===== src/rtl/rbcp_reg_bank_pkg.sv =====
// RBCP slave register map shared by the user-side register banks.
// Offsets are relative to each slave's base-address window.
package rbcp_reg_bank_pkg;

  localparam logic [7:0] OFS_ID    = 8'h00;
  localparam logic [7:0] OFS_DIP   = 8'h01;
  localparam logic [7:0] OFS_EVT   = 8'h02;
  localparam logic [7:0] OFS_PULSE = 8'h03;
  localparam logic [7:0] OFS_USER0 = 8'h04;

  localparam int ACK_LAT = 1;

endpackage


===== src/rtl/rbcp_reg_bank_if.sv =====
// RBCP bus seen by one slave: strobes, address and data from SiTCP,
// read data and acknowledge back from the slave.
interface rbcp_reg_bank_if;

  logic        RBCP_WE;
  logic        RBCP_RE;
  logic [31:0] RBCP_ADDR;
  logic [7:0]  RBCP_WD;
  logic [7:0]  RBCP_RD;
  logic        RBCP_ACK;

  modport master (
    output RBCP_WE, RBCP_RE, RBCP_ADDR, RBCP_WD,
    input  RBCP_RD, RBCP_ACK
  );

  modport slave (
    input  RBCP_WE, RBCP_RE, RBCP_ADDR, RBCP_WD,
    output RBCP_RD, RBCP_ACK
  );

endinterface


===== src/rtl/rbcp_reg_bank_sync_2ff.sv =====
// Two-flop synchroniser for slow asynchronous inputs such as DIP switches.
// Reset clears both stages.
module rbcp_reg_bank_sync_2ff #(
  parameter int W = 1
) (
  input  logic         CLK,
  input  logic         RSTn,
  input  logic [W-1:0] d,
  output logic [W-1:0] q
);

  logic [W-1:0] meta_q;

  always_ff @(posedge CLK or negedge RSTn) begin
    if (!RSTn) begin
      meta_q <= '0;
      q      <= '0;
    end else begin
      meta_q <= d;
      q      <= meta_q;
    end
  end

endmodule


===== src/rtl/rbcp_reg_bank.sv =====
// Parametrised RBCP slave register bank: ID/DIP read-only map, sticky
// W1C events, write-strobe pulse register and RW user registers.
module rbcp_reg_bank
  import rbcp_reg_bank_pkg::*;
#(
  parameter logic [31:0] BASE_ADDR = 32'h0000_0000,
  parameter int          NUM_REGS  = 16,
  parameter logic [7:0]  ID_CODE   = 8'h5A,
  parameter int          DIP_W     = 3,
  parameter int          NUM_EVT   = 8
) (
  input  logic                  CLK,
  input  logic                  RSTn,
  rbcp_reg_bank_if.slave        bus,
  input  logic [DIP_W-1:0]      DIP,
  input  logic [NUM_EVT-1:0]    EVENT_IN,
  output logic [7:0]            PULSE_OUT,
  output logic [NUM_REGS*8-1:0] REG_OUT
);

  localparam int AW = $clog2(NUM_REGS);

  logic [DIP_W-1:0]   dip_s;
  logic               hit;
  logic               wr;
  logic               rd;
  logic [AW-1:0]      ofs;
  logic [7:0]         ofs8;
  logic               is_id;
  logic               is_dip;
  logic               is_evt;
  logic               is_pls;
  logic               is_usr;
  logic [NUM_EVT-1:0] evt_q;
  logic [NUM_EVT-1:0] evt_clr;
  logic [7:0]         regs_q [NUM_REGS];
  logic [7:0]         rd_mux;

  rbcp_reg_bank_sync_2ff #(.W(DIP_W)) u_dip_sync (
    .CLK  (CLK),
    .RSTn (RSTn),
    .d    (DIP),
    .q    (dip_s)
  );

  assign hit = (bus.RBCP_WE | bus.RBCP_RE)
             & (bus.RBCP_ADDR[31:AW] == BASE_ADDR[31:AW]);
  assign ofs  = bus.RBCP_ADDR[AW-1:0];
  assign ofs8 = 8'(ofs);

  // A simultaneous WE+RE is a write, so the read path stays quiet.
  assign wr = hit & bus.RBCP_WE;
  assign rd = hit & bus.RBCP_RE & ~bus.RBCP_WE;

  assign is_id  = (ofs8 == OFS_ID);
  assign is_dip = (ofs8 == OFS_DIP);
  assign is_evt = (ofs8 == OFS_EVT);
  assign is_pls = (ofs8 == OFS_PULSE);
  assign is_usr = (ofs8 >= OFS_USER0);

  assign evt_clr = (wr && is_evt) ? bus.RBCP_WD[NUM_EVT-1:0] : '0;

  // New events are OR-ed in after the clear so a same-cycle set survives.
  always_ff @(posedge CLK or negedge RSTn) begin
    if (!RSTn) begin
      evt_q <= '0;
    end else begin
      evt_q <= (evt_q & ~evt_clr) | EVENT_IN;
    end
  end

  always_ff @(posedge CLK or negedge RSTn) begin
    if (!RSTn) begin
      for (int i = 0; i < NUM_REGS; i++) begin
        regs_q[i] <= '0;
      end
    end else if (wr && is_usr) begin
      regs_q[ofs] <= bus.RBCP_WD;
    end
  end

  always_comb begin
    rd_mux = '0;
    unique case (1'b1)
      is_id:   rd_mux = ID_CODE;
      is_dip:  rd_mux = 8'(dip_s);
      is_evt:  rd_mux = 8'(evt_q);
      is_pls:  rd_mux = '0;
      default: rd_mux = regs_q[ofs];
    endcase
  end

  always_ff @(posedge CLK or negedge RSTn) begin
    if (!RSTn) begin
      bus.RBCP_ACK <= 1'b0;
      bus.RBCP_RD  <= '0;
      PULSE_OUT    <= '0;
    end else begin
      bus.RBCP_ACK <= hit;
      bus.RBCP_RD  <= rd ? rd_mux : '0;
      PULSE_OUT    <= (wr && is_pls) ? bus.RBCP_WD : '0;
    end
  end

  for (genvar k = 0; k < NUM_REGS; k++) begin : g_reg_out
    if (k >= int'(OFS_USER0)) begin : g_rw
      assign REG_OUT[k*8 +: 8] = regs_q[k];
    end else begin : g_ro
      assign REG_OUT[k*8 +: 8] = '0;
    end
  end

endmodule


===== src/flat_wrapper.sv =====
// flat-port wrapper written by rule: the top's interface ports become plain ports
module rbcp_reg_bank_flat import rbcp_reg_bank_pkg::*;
#(
  parameter logic [31:0] BASE_ADDR = 32'h0000_0000,
  parameter int          NUM_REGS  = 16,
  parameter logic [7:0]  ID_CODE   = 8'h5A,
  parameter int          DIP_W     = 3,
  parameter int          NUM_EVT   = 8
)
  (CLK, RSTn, DIP, EVENT_IN, PULSE_OUT, REG_OUT, bus_RBCP_WE, bus_RBCP_RE, bus_RBCP_ADDR, bus_RBCP_WD, bus_RBCP_RD, bus_RBCP_ACK);
  rbcp_reg_bank_if bus_i ();
  input  logic CLK;
  input  logic RSTn;
  input  logic [DIP_W-1:0] DIP;
  input  logic [NUM_EVT-1:0] EVENT_IN;
  output logic [7:0] PULSE_OUT;
  output logic [NUM_REGS*8-1:0] REG_OUT;
  input wire logic [$bits(bus_i.RBCP_WE)-1:0] bus_RBCP_WE;
  input wire logic [$bits(bus_i.RBCP_RE)-1:0] bus_RBCP_RE;
  input wire logic [$bits(bus_i.RBCP_ADDR)-1:0] bus_RBCP_ADDR;
  input wire logic [$bits(bus_i.RBCP_WD)-1:0] bus_RBCP_WD;
  output wire logic [$bits(bus_i.RBCP_RD)-1:0] bus_RBCP_RD;
  output wire logic [$bits(bus_i.RBCP_ACK)-1:0] bus_RBCP_ACK;
  assign bus_i.RBCP_WE = bus_RBCP_WE;
  assign bus_i.RBCP_RE = bus_RBCP_RE;
  assign bus_i.RBCP_ADDR = bus_RBCP_ADDR;
  assign bus_i.RBCP_WD = bus_RBCP_WD;
  assign bus_RBCP_RD = bus_i.RBCP_RD;
  assign bus_RBCP_ACK = bus_i.RBCP_ACK;
  rbcp_reg_bank #(.BASE_ADDR(BASE_ADDR), .NUM_REGS(NUM_REGS), .ID_CODE(ID_CODE), .DIP_W(DIP_W), .NUM_EVT(NUM_EVT)) u_core (.CLK(CLK), .RSTn(RSTn), .bus(bus_i), .DIP(DIP), .EVENT_IN(EVENT_IN), .PULSE_OUT(PULSE_OUT), .REG_OUT(REG_OUT));
endmodule

===== config.mk =====
export PLATFORM = ihp-sg13g2
export DESIGN_NAME = rbcp_reg_bank_flat
export DESIGN_NICKNAME = d
export VERILOG_FILES = /design/src/rtl/rbcp_reg_bank_pkg.sv /design/src/rtl/rbcp_reg_bank_if.sv /design/src/rtl/rbcp_reg_bank_sync_2ff.sv /design/src/rtl/rbcp_reg_bank.sv /design/src/flat_wrapper.sv
export SDC_FILE = /design/constraint.sdc
export NUM_CORES = 1
export LEC_CHECK = 0
export BUFFER_PORTS_ARGS = -buffer_cell sg13g2_buf_2
export CAP_MARGIN = 10
export CELL_PAD_IN_SITES_DETAIL_PLACEMENT = 1
export CELL_PAD_IN_SITES_GLOBAL_PLACEMENT = 1
export CORE_ASPECT_RATIO = 1.75
export CORE_MARGIN = 20
export CORE_UTILIZATION = 40
export CTS_BUF_LIST = sg13g2_buf_8
export DETAILED_ROUTE_END_ITERATION = 7
export PLACE_DENSITY_LB_ADDON = 0.12
export SLEW_MARGIN = 20
export SYNTH_ARGS = -nofsm -noshare
export SYNTH_HDL_FRONTEND = slang
export SYNTH_SLANG_ARGS = --single-unit

===== constraint.sdc =====
create_clock -name CLK -period 3.05 [get_ports CLK]
set_input_delay 0.915 -clock CLK [delete_from_list [all_inputs] [get_ports CLK]]
set_output_delay 0.915 -clock CLK [all_outputs]
set_load 0.05 [all_outputs]

# == Word level (Yosys, flattened, before mapping) ==
# Index checks and enable logic that the tools add are counted.
# W data, S select, Z words.
# classes
magnitude_cmp,3
n_mux,10
bitwise_logic,10
eq_ne,3
n_reduce_logical,6
# op_table
operator,count
$bwmux W128,1
$mux W8,6
$bmux W8 S4,1
$demux W8 S4,1
$pmux W8 S4,1
$logic_not A28 Y1,1
$and A8 B8 Y8,1
$eq A4 B2 Y1 const B,2
$logic_not A8 Y1,1
$not A8 Y8,1
$or A8 B8 Y8,1
$ge A5 B5 Y1 const B,1
$lt A5 B1 Y1 const B,1
$not A4 Y5,1
$and A1 B1 Y1,4
$eq A4 B1 Y1 const B,1
$ge A4 B3 Y1 const B,1
$logic_and A1 B1 Y1,4
$not A1 Y1,1
$or A1 B1 Y1,1
# totals
regBits,159
inputBits,55
wordCells,54
out_inout_bits,145

# == Longest topological paths before layout ==
# Gate-level depths: netlist of the first run.
# logic_depth
word_depth,8
mapped_depth,8
mapped_depth_nobuf,5

# == Hierarchy ==
# From an unflattened synthesis of the first run, not the netlist that was laid out.
# unflattened
cells_unflattened,494
hier_area_um2,11470.4
# modules_own_cells
mod,cells_per_inst,area_per_inst_um2,seq_area_each_um2,instances
rbcp_reg_bank,488,11176.5,5927.6,1
rbcp_reg_bank_sync_2ff,6,293.9,293.9,1

# == Least setup slack after synthesis of the first run ==
# OpenSTA, ideal clock, no wires.
# synth_path
kind,input -> register
start,input port bus_RBCP_ADDR[23]
end,"register u_core.regs_q, in the netlist u_core.REG_OUT[118]"
n_path_buf,2
arrival_ns,1.930
stages,7
slack_ns,0.997
required_ns,2.926
setup_ns,0.124
cell_sequence,nor4_2 -> nand4_1 -> nor2_2 -> buf_8 -> and4_1 -> buf_8 -> mux2_1
# synth_via
elab_chain_len,4
# synth_rtl
item,line,source
"start, declared",flat_wrapper.sv:20,input wire logic [$bits(bus_i.RBCP_ADDR)-1:0] bus_RBCP_ADDR;
$logic_not A28 Y1,rbcp_reg_bank.sv:47,& (bus.RBCP_ADDR[31:AW] == BASE_ADDR[31:AW]);
$and A1 B1 Y1,rbcp_reg_bank.sv:47,
$and A1 B1 Y1,rbcp_reg_bank.sv:52,assign wr = hit & bus.RBCP_WE;
$logic_and A1 B1 Y1,rbcp_reg_bank.sv:77,end else if (wr && is_usr) begin
"end signal, assigned by index",rbcp_reg_bank.sv:78,regs_q[ofs] <= bus.RBCP_WD;
"end, declared",rbcp_reg_bank.sv:36,logic [7:0] regs_q [NUM_REGS];
# No other way between the ends.
# A chain may end at the register's enable or synchronous reset.

# == Worst setup path after layout of the first run ==
# layout_path
start,input port bus_RBCP_ADDR[21]
end,"register u_core.regs_q, in the netlist u_core.REG_OUT[92]"
# Same word-level chain as after synthesis.

==> flow_summary.json, run 1 <==
{
  "end_kind": "flop",
  "cp_max_fo": 8,
  "wl_metal2_mm": 14.64,
  "port_buffers": 167,
  "powerDensity_nw_per_um2": 305.9,
  "areaGrowthSynthToFinish_pct": 20.57,
  "peakVddDrop_mv": 4.810,
  "drv_slew": 0,
  "synth_cells": 452,
  "final_cell_mix": "buf_2 (170), dfrbpq_1 (127), mux2_1 (108)",
  "dieHeight_microns": 262.2,
  "worst_slack_ns": 0.8744,
  "startpoint_type": "primary input",
  "power.share.clock": 0.415,
  "required_ns": 3.23,
  "num_vias": 4237,
  "routed_wl_mm": 28.06,
  "dr_wl_metal3_mm": 13.31,
  "pre_cts_ws_ns": 0.5630,
  "clk_path_buf_depth": 3,
  "die_w_microns": 167.0,
  "antenna_found_initial": 0,
  "drtPass1Iterations": 4,
  "fmax_mhz": 459.6,
  "wl_metal4_microns": 112,
  "insertion_delay_ns": 0.30,
  "worstMarginPinSlew_ns": 0.4755,
  "rsz0062_at_grt": "false",
  "fill_cells": 1758,
  "synth_area_sq_um": 11290,
  "drt-initial-drc-count": 172,
  "grt_max_degree": 17,
  "status": "finished with violations",
  "post_route_cells_drive_above_1_share": 0.3465,
  "crit_type": "primary input to flop",
  "grt_overflow": 0,
  "n_antenna_cell": 0,
  "numCtsBuffers": 49,
  "finalInstanceArea_sq_um": 13610,
  "initial_core_util": 0.4063,
  "skew_ns": 0.007434,
  "rows": 58,
  "arrival_ns": 2.35,
  "min_period_over_period": 0.7133,
  "fin_cells": 681,
  "swShare": 0.1638,
  "cts-root-buf": "buf_8",
  "clk_pin_slew_worst_paths_ns": 0.02,
  "setup_violations": 0,
  "ys_seq_elements": 127,
  "tap_cells": 0,
  "cts_tree": "built",
  "drc": 0,
  "p_int_w": 0.003481,
  "yosysSeqAreaShare": 0.5511,
  "cts_max_level": 5,
  "tns_ns": 0,
  "core-area_sq_um": 27780,
  "cts_num_sinks": 127,
  "synth_flop_cell": "dfrbpq_1",
  "wl_per_cell_microns": 41.21,
  "yosysUniqueCellTypes": 32,
  "grt_pass1_vias": 4917,
  "violations": "fanout limit",
  "leakage_nw": 921.6,
  "place.gp.congestion": 0.6317,
  "ant_nets": 0,
  "syn_avg_cell_area_sq_um": 24.98,
  "dp_cells": 631,
  "ctsResizeCount": 0,
  "cts_hold_buffers": 0,
  "postCtsSetupBuffers": 0,
  "grt_pass1_wl_mm": 41.16,
  "dieArea_sq_um": 43790,
  "via_per_inst": 6.222,
  "pin_count": 200,
  "pwr-share-seq": 0.539,
  "hpwl_mm": 22.23,
  "yosysWarnings": 1,
  "p_sw_w": 0.0006821,
  "hold_class": "flop to flop",
  "p_comb_frac": 0.046,
  "final_common_cell": "buf_2",
  "drv_cap": 0,
  "hold_viol_final": 0,
  "timing.final.crit_period_ns": 2.176,
  "max_slew_margin": 0.8104,
  "drv_fanout": 1,
  "track_usage": 0.08681,
  "place_area_sq_um": 12450,
  "final_nets": 737
}
==> sequential cells by signal (all words and copies together) (netlist names) <==
name and count:
u_core.u_dip_sync.meta_q 3, u_core.u_dip_sync.q 3, u_core.bus.RBCP_ACK 1, u_core.PULSE_OUT 8, u_core.bus.RBCP_RD 8, u_core.evt_q 8, u_core.REG_OUT 96
==> layout make-up <==
cell class                 instances  area (sq um)  share of cell area
tie                               32         232.2             0.01706
clock inverter                     1         5.443           0.0003999
clock buffer                      49          1156             0.08491
timing repair buffer             220          1912              0.1405
multi-input combinational        251          4066              0.2987
inverter                           1         18.14            0.001333
sequential                       127          6222              0.4571
==> Yosys cell counts (6+ instances only) <==
cell / number / area [sq um]
dfrbpq_1: 127 / 6222
mux2_1: 108 / 1960
buf_1: 39 / 283.0
mux4_1: 18 / 685.8
buf_8: 14 / 330.2
a21oi_1: 12 / 108.9
and4_1: 12 / 174.2
and2_1: 11 / 99.79
nand4_1: 11 / 119.8
nor4_2: 10 / 217.7
nor2_1: 9 / 65.32
nor2b_1: 9 / 81.65
a21o_1: 8 / 101.6
dlygate4sd2_1: 8 / 116.1
o21ai_1: 8 / 72.58
buf_4: 7 / 101.6
or2_1: 7 / 63.50
a221oi_1: 6 / 87.09
==> worst paths after layout <==
path                                             start  cells after the start                endpoint  slack [ns]
max                                  bus_RBCP_ADDR[21]                      7      u_core.REG_OUT[92]        0.87
min                        u_core.u_dip_sync.meta_q[0]                      0  u_core.u_dip_sync.q[0]        0.19
max reg2reg                         u_core.REG_OUT[87]                      5   u_core.bus.RBCP_RD[7]        2.05
min reg2reg                u_core.u_dip_sync.meta_q[0]                      0  u_core.u_dip_sync.q[0]        0.19
max in group asynchronous                         RSTn                      4      u_core.REG_OUT[83]        1.45
min in group asynchronous                         RSTn                      2      u_core.REG_OUT[66]        1.00
==> per-layer routing <==
| metal | vias up | track usage | part of all wire |
|---|---|---|---|
| Metal1 | 2168 | - | - |
| Metal2 | 2044 | 0.2114 | 0.52 |
| Metal3 | 25 | 0.1435 | 0.47 |
| Metal4 | 0 | 0 | 0.0040 |
| Metal5 | - | 0 | 0 |
==> worst max-delay path, cell delays in order <==
cell	delay [ns]
buf_2	0.06
nor4_2	0.14
nand4_1	0.27
nor2_2	0.14
buf_1	0.17
and4_1	0.42
mux2_1	0.24
==> power groups by stage <==
| stage | sequential [W] | combinational [W] | clock (W) |
|---|---|---|---|
| global placement | 0.00226 | 0.000186 | 0 |
| finish | 0.00224 | 0.000192 | 0.00173 |
| CTS | 0.00224 | 0.000190 | 0.00174 |
| global route | 0.00224 | 0.000206 | 0.00181 |
| floorplan | 0.00226 | 0.000131 | 0 |
| detailed placement | 0.00226 | 0.000189 | 0 |
==> stage by stage <==
stage | power (W) | util | hold WS, ns
after floorplan | 0.002392 | - | 0.1836
after global placement | 0.002445 | 0.4481 | 0.1848
after detailed placement | 0.002448 | 0.4481 | 0.1879
after CTS | 0.004167 | 0.4899 | 0.1946
after global routing | 0.004261 | 0.4899 | 0.2002
final | 0.004164 | 0.4899 | 0.1945
==> logic make-up after synthesis <==
kind of cell,count (synthesis),synth area share
other,1,0.0006429
buffers and inverters,73,0.08808
flip-flops,127,0.5511
AO/OA/AOI/OAI,36,0.03471
multiplexers,126,0.2343
AND/OR/NAND/NOR,89,0.09113
Note: power is estimated with default switching activity, not from simulation.
==> inputs of run 2 (changes only) <==
- ABC_AREA: not set -> 1
- CORE_UTILIZATION: 40 -> 37
- clock period: 3.05 -> 1.8 ns (I/O delays scaled with it)
==> run 2 against run 1 <==
Compared with the run above:
- the run still ends with fanout limit unresolved
- first-iteration DRC count increased by 110%
- clock skew increased by 0.00063 ns
- setup slack got worse by 0.56 ns
- utilization decreased by 0.84 points
- sequential share of layout area decreased by 3.6 points
- total power increased by 70%
- flip-flop and latch count unchanged
- final area increased by 8.5%
- cell count increased by 53%
- combinational power increased by 78%
- synthesized cell count increased by 70%
- global-route usage increased by 1.7 points
==> flow_summary.json, run 2 <==
{
  "numCtsBuffers": 49,
  "synthDominantCellAreaShare": 0.5403,
  "cts_max_level": 5,
  "syn_avg_cell_area_sq_um": 14.99,
  "r2r-start": "u_core.REG_OUT[85]",
  "pre_cts_ws_ns": 0.009285,
  "tap_cells": 0,
  "seq_area_sq_um": 6222,
  "initial_core_util": 0.3756,
  "fin_total_pwr_w": 0.007092,
  "antenna_found_initial": 0,
  "yosys-top-cells-area": "dfrbpq_1 (54%), nand2_1 (19%), nand3_1 (7.8%), buf_1 (3.7%), a22oi_1 (2.6%)",
  "postCtsSetupBuffers": 0,
  "rows": 61,
  "worstMarginPinSlew_ns": 0.3094,
  "cts_hold_buffers": 0,
  "cts-root-buf": "buf_8",
  "crit_type": "primary input to flop",
  "post-synth-top-count-cell": "nand2_1",
  "core-area_sq_um": 30660,
  "peakVddDrop_mv": 14.23,
  "max_slew_margin": 0.8766,
  "final_nets": 1101,
  "cp_max_fo": 8,
  "min_period_over_period": 0.8262,
  "clk_path_buf_depth": 3,
  "ys_seq_elements": 127,
  "hold_start": "u_core.u_dip_sync.meta_q[1]",
  "setup_violations": 0,
  "leakage_nw": 978.4,
  "fin_cells": 1045,
  "ctsResizeCount": 0,
  "dieArea_sq_um": 47390,
  "final_common_cell": "nand2_1",
  "drv_slew": 0,
  "swShare": 0.1709,
  "hold_class": "flop to flop",
  "powerDensity_nw_per_um2": 480.3,
  "p_int_w": 0.005879,
  "final_cell_mix": "nand2_1 (298), buf_2 (196), dfrbpq_1 (127)",
  "end_kind": "flop",
  "post_route_cells_drive_above_1_share": 0.2928,
  "multi_input_area_sq_um": 4509,
  "track_usage": 0.1042,
  "synth_commonest_cells": "nand2_1 (298), dfrbpq_1 (127), nand3_1 (99)",
  "grt_max_degree": 17,
  "place_area_sq_um": 13600,
  "insertion_delay_ns": 0.30,
  "drtPass1Iterations": 5,
  "areaGrowthSynthToFinish_pct": 28.20,
  "routed_wl_mm": 36.49,
  "skew_ns": 0.008059,
  "worst-r2r-cell-count": 6,
  "cts_tree": "built",
  "n_antenna_cell": 0,
  "via_per_inst": 5.984,
  "grt_pass1_vias": 6554,
  "drc": 0,
  "pwr-share-seq": 0.536,
  "pin_count": 200,
  "finalInstanceArea_sq_um": 14760,
  "r2r-end": "u_core.bus.RBCP_RD[5]",
  "rsz0062_at_grt": "false",
  "ant_nets": 0,
  "drt-initial-drc-count": 369,
  "die_w_microns": 173.4,
  "violations": "fanout limit",
  "drv_cap": 0,
  "status": "finished with violations",
  "num_vias": 6253,
  "arrival_ns": 1.66,
  "tns_ns": 0,
  "dieHeight_microns": 273.4,
  "fill_cells": 2201,
  "clk_pin_slew_worst_paths_ns": 0.02,
  "required_ns": 1.97,
  "grt_overflow": 0,
  "yosysUniqueCellTypes": 22,
  "p_comb_frac": 0.048,
  "drv_fanout": 1,
  "dp_cells": 995,
  "largest_reg_flops": 96,
  "port_buffers": 167,
  "startpoint_type": "primary input",
  "min_to": "u_core.u_dip_sync.q[1]",
  "power.share.clock": 0.416,
  "yosysSeqAreaShare": 0.5403,
  "whs_path_depth": 0,
  "ff2ff_setup_slack_ns": 0.85,
  "synth_cells": 768,
  "yosysWarnings": 1,
  "hpwl_mm": 29.06,
  "wl_per_cell_microns": 34.91,
  "worst_slack_ns": 0.3129,
  "synth_flop_cell": "dfrbpq_1",
  "synth_area_leader_cell": "dfrbpq_1",
  "synth_area_sq_um": 11520,
  "cts_num_sinks": 127,
  "place.gp.congestion": 0.5825,
  "hold_viol_final": 0,
  "grt_pass1_wl_mm": 52.84,
  "p_sw_w": 0.001212,
  "timing.final.crit_period_ns": 1.487,
  "fmax_mhz": 672.4
}
run 2: power by group through the flow:
| stage | Combinational (W) | Clock, W | Sequential (W) |
|---|---|---|---|
| floorplan | 0.000173 | 0 | 0.00383 |
| global placement | 0.000329 | 0 | 0.00383 |
| detailed placement | 0.000335 | 0 | 0.00383 |
| CTS | 0.000336 | 0.00297 | 0.00380 |
| global route | 0.000366 | 0.00311 | 0.00380 |
| finish | 0.000342 | 0.00295 | 0.00380 |
run 2: layer usage:
layer	routed length, microns	global-route usage	vias to the layer above	share of wire
Metal5	0	0	-	0
Metal4	1317	0.004201	0	0.036
Metal3	16420	0.1617	144	0.45
Metal2	18750	0.2648	3024	0.51
Metal1	-	-	3085	-
run 2: worst max path at each step:
stage / from / endpoint / cells after the start
2_1_floorplan: bus_RBCP_ADDR[20] / u_core.PULSE_OUT[0] / 10
3_3_place_gp: bus_RBCP_ADDR[1] / u_core.evt_q[7] / 9
3_5_place_dp: bus_RBCP_ADDR[26] / u_core.REG_OUT[67] / 11
4_1_cts: bus_RBCP_ADDR[26] / u_core.REG_OUT[67] / 11
5_1_grt: bus_RBCP_ADDR[26] / u_core.REG_OUT[64] / 11
6_report: bus_RBCP_ADDR[26] / u_core.REG_OUT[64] / 11
run 2: area by class of cell:
cell class / instances / area share
Tie cell: 32 / 0.01573
Clock buffer: 49 / 0.07828
Timing Repair Buffer: 279 / 0.1725
Multi-Input combinational cell: 540 / 0.3054
Clock inverter: 1 / 0.0003687
Inverter: 17 / 0.006268
Sequential cell: 127 / 0.4214
run 2: cell families (layout without fill, tap and decap cells):
group	after synthesis	after routing	synth area share
AND/OR/NAND/NOR	482	482	0.3411
AO/OA/AOI/OAI	58	58	0.05033
flip-flops	127	127	0.5403
buffers and inverters	100	346	0.06760
other	1	32	0.0006303
run 2: metrics by stage:
stage,hold WS (ns),util
6_report,0.1917,0.4816
5_1_grt,0.1935,0.4816
3_3_place_gp,0.1844,0.4437
4_1_cts,0.1938,0.4816
2_1_floorplan,0.1836,-
3_5_place_dp,0.1870,0.4437
run 2: critical path, stage by stage:
cell     delay [ns]
buf_2          0.06
nor2_2         0.07
nand2_2        0.06
nor2_2         0.06
nand2_2        0.07
nor2_2         0.08
nand2_2        0.14
buf_1          0.16
nor3_2         0.27
nand2_1        0.10
nand2_1        0.05
==> inputs of run 3 (changes only) <==
- CORE_UTILIZATION: 37 -> 40
- clock period: 1.8 -> 1.45 ns (I/O delays scaled with it)
==> run 3 against run 2 <==
Compared with the run above:
- cell count rose by 2.4%
- largest cell class unchanged
- first-iteration DRC count fell by 3.3%
- the flow still finishes with violations (fanout limit)
- final area rose by 4.5%
==> flow_summary.json, run 3 (same netlist as run 2, synthesis figures left out) <==
{
  "status": "finished with violations",
  "violations": "fanout limit",
  "grt_max_degree": 17,
  "track_usage": 0.1099,
  "crit_type": "primary input to flop",
  "final_nets": 1126,
  "powerDensity_nw_per_um2": 574.8,
  "die_w_microns": 168.3,
  "rsz0062_at_grt": "false",
  "postCtsSetupBuffers": 0,
  "cp_max_fo": 8,
  "dieArea_sq_um": 44500,
  "min_to": "u_core.u_dip_sync.q[0]",
  "port_buffers": 167,
  "core-area_sq_um": 27990,
  "ff2ff_setup_slack_ns": 0.51,
  "place.gp.congestion": 0.5803,
  "drtPass1Iterations": 4,
  "fill_cells": 1949,
  "post_route_cells_drive_above_1_share": 0.3159,
  "wl_per_cell_microns": 33.68,
  "insertion_delay_ns": 0.30,
  "min_period_over_period": 0.8719,
  "hold_slack_ns": 0.1926,
  "n_antenna_cell": 0,
  "ant_nets": 0,
  "numCtsBuffers": 49,
  "grt_overflow": 0,
  "skew_ns": 0.008146,
  "hold_class": "flop to flop",
  "drt-initial-drc-count": 357,
  "r2r-start": "u_core.REG_OUT[106]",
  "cts_tree": "built",
  "worst-r2r-cell-count": 8,
  "pin_count": 200,
  "tap_cells": 0,
  "grt_pass1_wl_mm": 53.02,
  "hold_start": "u_core.u_dip_sync.meta_q[0]",
  "grt_pass1_vias": 6657,
  "largest_reg_flops": 96,
  "ctsResizeCount": 0,
  "max_slew_margin": 0.9069,
  "via_per_inst": 5.884,
  "initial_core_util": 0.4114,
  "final_common_cell": "nand2_1",
  "leakage_nw": 781.8,
  "cts-root-buf": "buf_8",
  "areaGrowthSynthToFinish_pct": 33.97,
  "clk_pin_slew_worst_paths_ns": 0.02,
  "arrival_ns": 1.44,
  "drv_slew": 0,
  "cts_max_level": 5,
  "hpwl_mm": 28.63,
  "drv_fanout": 1,
  "drc": 0,
  "dieHeight_microns": 264.5,
  "drv_cap": 0,
  "worstMarginPinSlew_ns": 0.2335,
  "timing.final.crit_period_ns": 1.264,
  "setup_violations": 0,
  "required_ns": 1.63,
  "cts_hold_buffers": 0,
  "clk_path_buf_depth": 3,
  "num_vias": 6296,
  "cts_num_sinks": 127,
  "final_cell_mix": "nand2_1 (298), buf_2 (193), dfrbpq_1 (127)",
  "whs_path_depth": 0,
  "hold_viol_final": 0,
  "end_kind": "flop",
  "fmax_mhz": 791.0,
  "startpoint_type": "primary input",
  "routed_wl_mm": 36.04,
  "peakVddDrop_mv": 20.29,
  "r2r-end": "u_core.bus.RBCP_RD[2]",
  "antenna_found_initial": 0,
  "rows": 58,
  "finish.utilization": 0.5511
}
-- run 3: changes by cell type in the layout (fill, tap and decap cells not counted) --
| cell | change |
|---|---|
| buf_1 | -7 |
| buf_16 | +2 |
| buf_2 | -3 |
| buf_4 | +14 |
| buf_8 | +19 |
-- run 3: how the worst max path moves through the flow --
stage / cells past startpoint / slack [ns] / endpoint / start
after floorplan: 10 / 0.08 / u_core.PULSE_OUT[0] / bus_RBCP_ADDR[20]
after global placement: 12 / -0.12 / u_core.REG_OUT[88] / bus_RBCP_ADDR[20]
after detailed placement: 12 / -0.14 / u_core.REG_OUT[88] / bus_RBCP_ADDR[26]
after CTS: 12 / 0.18 / u_core.REG_OUT[90] / bus_RBCP_ADDR[26]
after global routing: 12 / 0.09 / u_core.REG_OUT[88] / bus_RBCP_ADDR[28]
final: 12 / 0.19 / u_core.REG_OUT[90] / bus_RBCP_ADDR[28]
-- run 3: power breakdown --
group          internal, W  switching [W]  total (W)
Sequential         0.00471     0.00000139    0.00472
Combinational     0.000149       0.000308   0.000457
Clock              0.00247        0.00123    0.00369
Total              0.00733        0.00153    0.00887
-- run 3: per-layer routing --
metal,routed length [microns],GRT usage,vias to the layer above
Metal1,-,-,3130
Metal2,16890,0.2722,2953
Metal3,16570,0.1747,208
Metal4,2509,0.004729,5
Metal5,65,0,-
-- run 3: layout make-up --
class / count / area (sq um) / share of cell area
Multi-Input combinational cell: 540 / 4509 / 0.2923
Clock buffer: 49 / 1156 / 0.07491
Inverter: 17 / 92.53 / 0.005998
Sequential cell: 127 / 6222 / 0.4033
Timing Repair Buffer: 304 / 3211 / 0.2082
Clock inverter: 1 / 5.443 / 0.0003528
Tie cell: 32 / 232.2 / 0.01505
-- run 3: metrics by stage --
stage	cells	worst slack [ns]	TNS, ns	area (sq um)	total power, W
floorplan	799	0.08193	0	11740	0.004970
global placement	1020	-0.1182	-3.111	14270	0.005197
detailed placement	1020	-0.1450	-7.002	14270	0.005204
CTS	1070	0.1847	0	15430	0.008875
global route	1070	0.09187	0	15430	0.009086
finish	1070	0.1857	0	15430	0.008868
-- run 3: critical path, stage by stage --
cell,delay [ns]
buf_2,0.06
nor2_2,0.06
nand2_2,0.05
nor2_2,0.06
nand2_2,0.06
nor3_1,0.11
buf_2,0.12
buf_8,0.09
nand3_1,0.14
buf_2,0.14
nand2_1,0.04
nand2_1,0.05
